### src/rtl/cernbe_pkg.sv
// ---------------------------------------------------------------------------
// cernbe_pkg
// Shared definitions for the CERN-BE register bus initiator: the bus data
// width and the state encoding of the master's transaction FSM.
// ---------------------------------------------------------------------------
package cernbe_pkg;

   // CERN-BE data path width in bits
   localparam int CERNBE_DATA_W = 32;

   // Master FSM: idle, waiting for a read or write Done, presenting a response
   typedef enum logic [1:0] {
      IDLE    = 2'd0,
      RD_WAIT = 2'd1,
      WR_WAIT = 2'd2,
      RSP     = 2'd3
   } cernbe_state_e;

endpackage

### src/rtl/cernbe_timeout.sv
// ---------------------------------------------------------------------------
// cernbe_timeout
// Cycle counter guarding a bus cycle against a responder that never answers.
// Ports:
//   clk, rst_n   clock and asynchronous active-low reset
//   clear_i      restart the count at zero (issued with the bus strobe)
//   enable_i     count one more cycle spent waiting for Done
//   expired_o    count has reached TIMEOUT; held at 0 when TIMEOUT is 0
// ---------------------------------------------------------------------------
module cernbe_timeout #(
   parameter int TIMEOUT = 255
) (
   input  logic clk,
   input  logic rst_n,
   input  logic clear_i,
   input  logic enable_i,
   output logic expired_o
);

   localparam int CW = (TIMEOUT > 0) ? $clog2(TIMEOUT + 1) : 1;

   logic [CW-1:0] count_q;
   logic [CW-1:0] count_d;
   logic          at_limit;

   // The limit compare is gated by TIMEOUT so a zero setting never expires;
   // the counter then simply wraps, which is harmless.
   assign at_limit  = (count_q == CW'(TIMEOUT));
   assign expired_o = (TIMEOUT != 0) && at_limit;

   // Clear dominates; counting stops once the limit is reached
   always_comb begin
      count_d = count_q;
      if (clear_i) begin
         count_d = '0;
      end else if (enable_i && !expired_o) begin
         count_d = count_q + CW'(1);
      end
   end

   always_ff @(posedge clk or negedge rst_n) begin
      if (!rst_n) begin
         count_q <= '0;
      end else begin
         count_q <= count_d;
      end
   end

endmodule

### src/rtl/cernbe_master.sv
// ---------------------------------------------------------------------------
// cernbe_master
// Initiator for the CERN-BE register bus. Takes one read/write command at a
// time, strobes the bus for one cycle, holds address/data until Done and
// returns read data or a timeout error on a valid/ready response port.
// Ports:
//   clk, rst_n                 clock, asynchronous active-low reset
//   cmd_valid_i/cmd_ready_o    command handshake
//   cmd_we_i, cmd_addr_i,      direction (1 = write), word address,
//   cmd_wdata_i                write data
//   rsp_valid_o/rsp_ready_i    response handshake
//   rsp_rdata_o, rsp_err_o     read data (0 on write/error), timeout flag
//   VMEAddr, VMEWrData         registered bus address / write data
//   VMERdMem, VMEWrMem         one-cycle read / write strobes
//   VMERdData, VMERdDone,      responder read data and completion pulses
//   VMEWrDone
// All outputs come straight from registers.
// ---------------------------------------------------------------------------
module cernbe_master
   import cernbe_pkg::*;
#(
   parameter int ADDR_WIDTH = 20,
   parameter int TIMEOUT    = 255
) (
   input  logic                     clk,
   input  logic                     rst_n,
   input  logic                     cmd_valid_i,
   output logic                     cmd_ready_o,
   input  logic                     cmd_we_i,
   input  logic [ADDR_WIDTH-1:2]    cmd_addr_i,
   input  logic [CERNBE_DATA_W-1:0] cmd_wdata_i,
   output logic                     rsp_valid_o,
   input  logic                     rsp_ready_i,
   output logic [CERNBE_DATA_W-1:0] rsp_rdata_o,
   output logic                     rsp_err_o,
   output logic [ADDR_WIDTH-1:2]    VMEAddr,
   output logic [CERNBE_DATA_W-1:0] VMEWrData,
   output logic                     VMERdMem,
   output logic                     VMEWrMem,
   input  logic [CERNBE_DATA_W-1:0] VMERdData,
   input  logic                     VMERdDone,
   input  logic                     VMEWrDone
);

   cernbe_state_e             state_q, state_d;
   logic                      cmd_ready_q, cmd_ready_d;
   logic                      rd_mem_q, rd_mem_d;
   logic                      wr_mem_q, wr_mem_d;
   logic [ADDR_WIDTH-1:2]     addr_q, addr_d;
   logic [CERNBE_DATA_W-1:0]  wdata_q, wdata_d;
   logic                      rsp_valid_q, rsp_valid_d;
   logic [CERNBE_DATA_W-1:0]  rsp_rdata_q, rsp_rdata_d;
   logic                      rsp_err_q, rsp_err_d;
   logic                      tmo_clear, tmo_enable, tmo_expired;

   cernbe_timeout #(
      .TIMEOUT (TIMEOUT)
   ) u_timeout (
      .clk       (clk),
      .rst_n     (rst_n),
      .clear_i   (tmo_clear),
      .enable_i  (tmo_enable),
      .expired_o (tmo_expired)
   );

   // Next-state and registered-output logic. The WAIT states are entered on
   // the same edge that raises the strobe, so Done is already looked at
   // during the strobe cycle. Done is checked before the timeout so a
   // completion in the expiry cycle still counts as success.
   always_comb begin
      state_d     = state_q;
      rd_mem_d    = 1'b0;
      wr_mem_d    = 1'b0;
      addr_d      = addr_q;
      wdata_d     = wdata_q;
      rsp_valid_d = rsp_valid_q;
      rsp_rdata_d = rsp_rdata_q;
      rsp_err_d   = rsp_err_q;
      tmo_clear   = 1'b0;
      tmo_enable  = 1'b0;

      case (state_q)
         IDLE: begin
            // cmd_ready_q is only high in IDLE, and stays low for the first
            // cycle after reset release
            if (cmd_valid_i && cmd_ready_q) begin
               addr_d    = cmd_addr_i;
               wdata_d   = cmd_wdata_i;
               tmo_clear = 1'b1;
               if (cmd_we_i) begin
                  wr_mem_d = 1'b1;
                  state_d  = WR_WAIT;
               end else begin
                  rd_mem_d = 1'b1;
                  state_d  = RD_WAIT;
               end
            end
         end

         RD_WAIT: begin
            if (VMERdDone) begin
               rsp_rdata_d = VMERdData;
               rsp_err_d   = 1'b0;
               rsp_valid_d = 1'b1;
               state_d     = RSP;
            end else if (tmo_expired) begin
               rsp_rdata_d = '0;
               rsp_err_d   = 1'b1;
               rsp_valid_d = 1'b1;
               state_d     = RSP;
            end else begin
               tmo_enable = 1'b1;
            end
         end

         WR_WAIT: begin
            if (VMEWrDone) begin
               rsp_rdata_d = '0;
               rsp_err_d   = 1'b0;
               rsp_valid_d = 1'b1;
               state_d     = RSP;
            end else if (tmo_expired) begin
               rsp_rdata_d = '0;
               rsp_err_d   = 1'b1;
               rsp_valid_d = 1'b1;
               state_d     = RSP;
            end else begin
               tmo_enable = 1'b1;
            end
         end

         RSP: begin
            if (rsp_ready_i) begin
               rsp_valid_d = 1'b0;
               state_d     = IDLE;
            end
         end

         default: begin
            state_d = IDLE;
         end
      endcase

      // Ready is registered, so derive it from where the FSM is heading
      cmd_ready_d = (state_d == IDLE);
   end

   // State and output registers; reset drops any transaction in flight
   always_ff @(posedge clk or negedge rst_n) begin
      if (!rst_n) begin
         state_q     <= IDLE;
         cmd_ready_q <= 1'b0;
         rd_mem_q    <= 1'b0;
         wr_mem_q    <= 1'b0;
         addr_q      <= '0;
         wdata_q     <= '0;
         rsp_valid_q <= 1'b0;
         rsp_rdata_q <= '0;
         rsp_err_q   <= 1'b0;
      end else begin
         state_q     <= state_d;
         cmd_ready_q <= cmd_ready_d;
         rd_mem_q    <= rd_mem_d;
         wr_mem_q    <= wr_mem_d;
         addr_q      <= addr_d;
         wdata_q     <= wdata_d;
         rsp_valid_q <= rsp_valid_d;
         rsp_rdata_q <= rsp_rdata_d;
         rsp_err_q   <= rsp_err_d;
      end
   end

   assign cmd_ready_o = cmd_ready_q;
   assign VMERdMem    = rd_mem_q;
   assign VMEWrMem    = wr_mem_q;
   assign VMEAddr     = addr_q;
   assign VMEWrData   = wdata_q;
   assign rsp_valid_o = rsp_valid_q;
   assign rsp_rdata_o = rsp_rdata_q;
   assign rsp_err_o   = rsp_err_q;

endmodule

### config.mk
export PLATFORM = asap7
export DESIGN_NAME = cernbe_master
export DESIGN_NICKNAME = d
export VERILOG_FILES = /design/src/rtl/cernbe_pkg.sv /design/src/rtl/cernbe_timeout.sv /design/src/rtl/cernbe_master.sv
export SDC_FILE = /design/constraint.sdc
export NUM_CORES = 1
export LEC_CHECK = 0
export BUFFER_PORTS_ARGS = -buffer_cell BUFx4_ASAP7_75t_R
export CORE_AREA = 1.5 1.5 12.3 12.5
export CORNER = BC
export DETAILED_ROUTE_END_ITERATION = 8
export DIE_AREA = 0 0 13.8 14
export PLACE_DENSITY = 0.95
export SYNTH_ARGS = -nofsm -noshare
export SYNTH_HDL_FRONTEND = slang
export SYNTH_HIERARCHICAL = 1
export SYNTH_MINIMUM_KEEP_SIZE = 0
export SYNTH_SLANG_ARGS = --single-unit
### constraint.sdc
# times in ps, capacitances in fF
create_clock -name clk -period 310 [get_ports clk]
set_input_delay 15.5 -clock clk [delete_from_list [all_inputs] [get_ports clk]]
set_output_delay 15.5 -clock clk [all_outputs]
set_load 0.5 [all_outputs]
# Word level (Yosys, flattened, before mapping)

Index checks and enable logic that the tools add are counted.

Add/sub/neg operators: 1
Multiply operators: 0
Div/mod/pow operators: 0
Order comparisons: 0
Equal/unequal tests: 5
Shift operators: 0
Mux-type cells: 34
Bitwise logic cells: 0
Reductions and logical operators: 10

Operators by type and width:

| cell                                                | count |
|---|---|
| 2-to-1 mux 32 bit                                   | 3 |
| case mux 32 bit (2 select lines)                    | 1 |
| 2-to-1 mux 1 bit                                    | 18 |
| 2-to-1 mux 8 bit                                    | 2 |
| 2-to-1 mux 2 bit                                    | 6 |
| adder 8 x 1 -> 8 bit, second input constant         | 1 |
| equality test 8 bit, second input constant          | 1 |
| case mux 2 bit (4 select lines)                     | 1 |
| equality test 2 bit, second input constant          | 2 |
| logical NOT 2 bit                                   | 2 |
| case mux 1 bit (2 select lines)                     | 2 |
| AND reduction 2 bit                                 | 2 |
| nonzero test 2 bit                                  | 2 |
| case mux 1 bit (3 select lines)                     | 1 |
| nonzero test 3 bit                                  | 1 |
| equality test 2 x 1 -> 1 bit, second input constant | 1 |
| logical AND 1 bit                                   | 2 |
| inequality test 2 bit, second input constant        | 1 |
| logical NOT 1 bit                                   | 1 |

Register bits after elaboration: 97
Latch bits: 0
Bits in writable memories: 0
Bits in read-only memories: 0
Input bits: 89
Output and inout bits: 87
Word-level logic and storage cells: 60
Memories: 0

# Longest topological paths before layout

Depth after elaboration: 7
Depth in mapped cells: 9
Gate-level depth less buffers: 7

# Cells and area by module

Netlist, hierarchy kept.

By module, submodules not included:

| module         | instances | cells an instance | area an instance (um^2) | seq. area each (um^2) |
|---|---|---|---|---|
| cernbe_master  | 1         | 363               | 56.527                  | 33.738 |
| cernbe_timeout | 1         | 41                | 6.269                   | 3.033 |

# Least setup slack after synthesis

No wires, ideal clock.

Path kind: reg2reg
Start point: register state_q[1]
End point: register u_timeout.count_q[5]
Setup time: 14.8 ps
Data arrival time: 190.3 ps
Required time: 295.2 ps
Slack: 104.9 ps
Cell stages (with the launch flop): 8
Path buffers: 0
Clock period less this slack: 205.1 ps
Cell sequence: DFFASRHQNx1 INVx2 OR3x1 OA21x2 NOR2x1 AND4x2 AO21x1 AND3x2

Cells in the longest elaborated chain, start to end: 4
Elaborated cells between the ends (all ways): 8
Those cells by class: 2 x eq/ne; 3 x mux; 3 x reduce/logical

RTL lines:

| item                                                                       | line                 | RTL |
|---|---|---|
| start: declaration                                                         | cernbe_master.sv:45  | `cernbe_state_e state_q, state_d;` |
| start signal: assignment                                                   | cernbe_master.sv:161 | `state_q <= state_d;` |
| equality test 2 bit / equality test 2 x 1 -> 1 bit (equally long branches) | cernbe_master.sv:82  | `case (state_q)` |
| case mux 1 bit (2 select lines) (*)                                        | cernbe_master.sv:82  |  |
| via tmo_enable                                                             | cernbe_master.sv:54  | `logic tmo_clear, tmo_enable, tmo_expired;` |
| logical AND 1 bit (*)                                                      | cernbe_timeout.sv:36 | `end else if (enable_i && !expired_o) begin` |
| nonzero test 2 bit (no line) (*)                                           | --                   |  |
| end signal: assignment                                                     | cernbe_timeout.sv:45 | `count_q <= count_d;` |
| end: declaration                                                           | cernbe_timeout.sv:22 | `logic [CW-1:0] count_q;` |

Mark *: on every way through the listed nets, which the timed path passes. The rest lies on a longest branch.
A chain may end at the register's enable or synchronous reset.

# Final worst setup path

Start point: register u_timeout.count_q[4]
End point: register rsp_rdata_q[27] (netlist: rsp_rdata_o[27])

Cells in the longest elaborated chain, start to end: 4
Elaborated cells between the ends (all ways): 5
Those cells by class: 1 x eq/ne; 4 x mux

RTL lines:

| item                                        | line                 | RTL |
|---|---|---|
| equality test 8 bit (*)                     | cernbe_timeout.sv:28 | `assign at_limit = (count_q == CW'(TIMEOUT));` |
| via tmo_expired                             | cernbe_master.sv:54  |  |
| 2-to-1 mux 32 bit (*)                       | --                   |  |
| 2-to-1 mux 32 bit, on equally long branches | --                   |  |
| case mux 32 bit (2 select lines) (*)        | --                   |  |
| end signal: assignment                      | cernbe_master.sv:168 | `rsp_rdata_q <= rsp_rdata_d;` |
| end: declaration                            | cernbe_master.sv:52  | `logic [CERNBE_DATA_W-1:0] rsp_rdata_q, rsp_rdata_d;` |

Marked as above.

==> key figures <==
STA
  • Minimum clock period after layout: 235 ps
  • Hold Worst Slack: around 3 ps
  • Fmax: around 4300 MHz
  • Final critical-path share of the clock period: roughly three quarters
  • Clk_skew: 4.33 ps
  • Worst-margin pin slew: 205 ps
  • RSZ-0062 raised after global routing: no
  • Final hold vios: 0
  • # setup viols final: 0
  • Post-Route Setup TNS: 0 ps
  • Slew HR: a little over a third
  • Slew Viols, Final: 0

Layout
  • Final #Nets: 877
  • Share of cells above drive strength 1: roughly 55%
  • Commonest cells after routing, fill and taps aside: 184 x BUFx4, 120 x BUFx2, 97 x DFFASRHQNx1, 97 x TIEHIx1, 95 x INVx1
  • Area grow syn2layout: 53.3%
  • Fill count: 402
  • Commonest non-fill, non-tap cell in the layout: BUFx4
  • Design Area, Final: 96.3 µm²
  • Ant. Diodes: 0
  • Non-filler instance count after layout: 873

Place
  • Port bufs: around 180
  • Routability cong.: 0.556
  • Dpl cells: ~740
  • DP HPWL: 1170 µm
  • Placed cell areas: around 85 µm²

Global routing
  • Global-route usage over all layers: 11.6%
  • Vias in the first global route: roughly 5400
  • Global route total overflow: 0
  • Largest net degree at the start of global routing: 98
  • First-pass GRT wire length: around 2900 µm

Clock network
  • CTS Buffer Depth: 2
  • CTS tree: built
  • Clock transition at path regs: 25 ps
  • Clock H-tree levels: 3
  • Sink Count: 97
  • CTS buffer count: 9
  • Post-CTS sizing: 0
  • Root Buffer: BUFx4
  • Clock latency on the worst-skew pair: ~50 ps

Detailed routing
  • Routed WL: 1870 µm
  • Pre-Repair DR Iteration Count: 4
  • Via total after detailed routing: 5447
  • Routed Antenna Nets: 0
  • Iter 0 DRT Violations: approximately 160
  • WL/cell: 2.14 µm
  • Via/cell ratio: slightly above 6
  • Residual DRC count: 0

Worst setup path
  • CP bufs+invs: 0
  • Setup CP Type: reg2reg
  • Critical Path Max Stage Delay: 56 ps
  • CP Launch Type: flip-flop
  • CP Capture Type: flip-flop
  • Critical Path RT: 354 ps
  • Crit path max fanout: 32
  • Worst path arrival time: 279 ps
  • CP top delay family: simple AND/OR/NAND/NOR gates
  • Crit-path slowest cell: DFFASRHQNx1
  • Critical-path cell list: OR5x2 > NOR2x2 > NOR2x1 > OR3x1 > OA21x2 > AO22x1

Synth
  • Mapped Area: about 63 µm²
  • Average cell area after synthesis: 0.155 µm²
  • Synthesized flop and latch total: 97
  • Count of cell types in the netlist: 33
  • Synth Instances: 404
  • Synth Warn #: 33
  • Register area share after synthesis: between 50% and 60%

Min path
  • Hold Path Class: in2reg

Power
  • Peak supply drop: 0.0114 V
  • Lkg Pwr: 45.5 nW
  • PwrDens: 22600 nW/µm²
  • Total chip power: 2.18 mW

Floorplan
  • Die width: 13.8 µm
  • Initial Util: 54.1%
  • Die area: just under 200 µm²
  • Die Ht: ~14 µm
  • Core area: 116 µm²
  • # rows: 40
  • I/O pins: 176

Job
  • Max Cap Viol: 0

Outcome
  • Status: finished clean
==> worst reg2reg max path: cells and delay by family, from the launching register on <==
kind | cells | stage delay, ps
AND/OR/NAND/NOR | 4 | 104
AO/OA/AOI/OAI | 2 | 70
flip-flops | 1 | 56
==> where the power goes <==
part / internal (mW) / switching, mW
clock: 0.0907 / 0.186
combinational: 0.637 / 0.408
sequential: 0.748 / 0.108
total: 1.48 / 0.702
==> worst paths after layout <==
check	startpoint	end	slack, ps	cells past startpoint
worst max-delay path	u_timeout/count_q[4]	rsp_rdata_o[27]	75	6
worst min-delay path	cmd_we_i	VMERdMem	3	4
worst max register to register	u_timeout/count_q[4]	rsp_rdata_o[27]	75	6
worst min register to register	u_timeout/count_q[7]	u_timeout/count_q[7]	41	1
max in group asynchronous	rst_n	rsp_rdata_o[28]	241	3
min in group asynchronous	rst_n	VMEWrData[10]	9	3
==> per-layer routing <==
layer	GRT usage [%]	wire length, µm	vias to the layer above
M2	21.5	500	2866
M1	-	-	1928
M3	26.9	1030	528
M4	3.54	214	125
M5	4.36	122	0
M7	0	0	-
M6	0	0	0
==> layout make-up <==
type / count / area, µm² / share of cell area (%)
clock buffers: 9 / 0.919 / 0.954
clock inverters: 7 / 1.37 / 1.42
inverters: 97 / 4.33 / 4.50
multi-input cells: 190 / 19.6 / 20.4
flip-flops and latches: 97 / 36.8 / 38.2
well taps: 80 / 2.33 / 2.42
tie cells: 97 / 4.24 / 4.41
repair buffers: 296 / 26.7 / 27.7
==> what timing repair did <==
action                                 in CTS  in global routing
setup endpoints to repair                   0                  0
endpoints found under the hold margin      92                  2
hold buffers                              119                  1
setup buffers                               0                  0
==> sequential cells by signal (all words and copies together) (netlist names) <==
signal             count
VMEAddr               18
VMERdMem               1
VMEWrData             32
VMEWrMem               1
cmd_ready_o            1
rsp_err_o              1
rsp_rdata_o           32
rsp_valid_o            1
state_q                2
u_timeout/count_q      8
==> Yosys cell counts <==
cell type	count	area, µm²
AO21x2	47	4.80
BUFx3	4	0.350
AO22x1	32	4.20
AND3x1	2	0.175
NOR2x1	7	0.612
OA21x2	6	0.612
AOI211x1	2	0.350
INVx6	1	0.117
INVx1	95	4.16
OR2x2	5	0.437
INVx2	1	0.0583
NOR3x1	1	0.160
DFFASRHQNx1	97	36.8
BUFx6f	6	0.875
AND2x2	52	4.55
BUFx12f	1	0.262
AOI21x1	1	0.117
AO21x1	7	0.612
TIEHIx1	2	0.0875
OR5x2	1	0.131
NOR2x2	1	0.146
BUFx2	7	0.510
OR4x1	1	0.102
OA211x2	3	0.350
AND3x2	2	0.204
OR3x1	7	0.612
XNOR2x1	1	0.175
OAI21x1	2	0.233
AO221x1	1	0.146
NAND2x2	1	0.146
AND4x2	1	0.117
NAND2x1	6	0.525
AND4x1	1	0.102
==> cell families (layout without fill, tap and decap cells) <==
family | after synthesis | after routing | share of synthesized area, %
buffers and inverters | 115 | 409 | 10.1
AO/OA/AOI/OAI | 101 | 101 | 18.2
flip-flops | 97 | 97 | 58.6
AND/OR/NAND/NOR | 88 | 88 | 12.8
other | 2 | 97 | 0.139
XOR/XNOR | 1 | 1 | 0.279
==> metrics by stage <==
| step | util [%] | setup slack, ps |
|---|---|---|
| floorplan | - | 105 |
| global placement | 73.4 | 92.1 |
| detailed placement | 73.4 | 85.8 |
| CTS | 82.9 | 82.6 |
| global route | 83.0 | 64.3 |
| finish | 83.0 | 74.9 |
No activity file was read; power rests on OpenSTA's default activity.
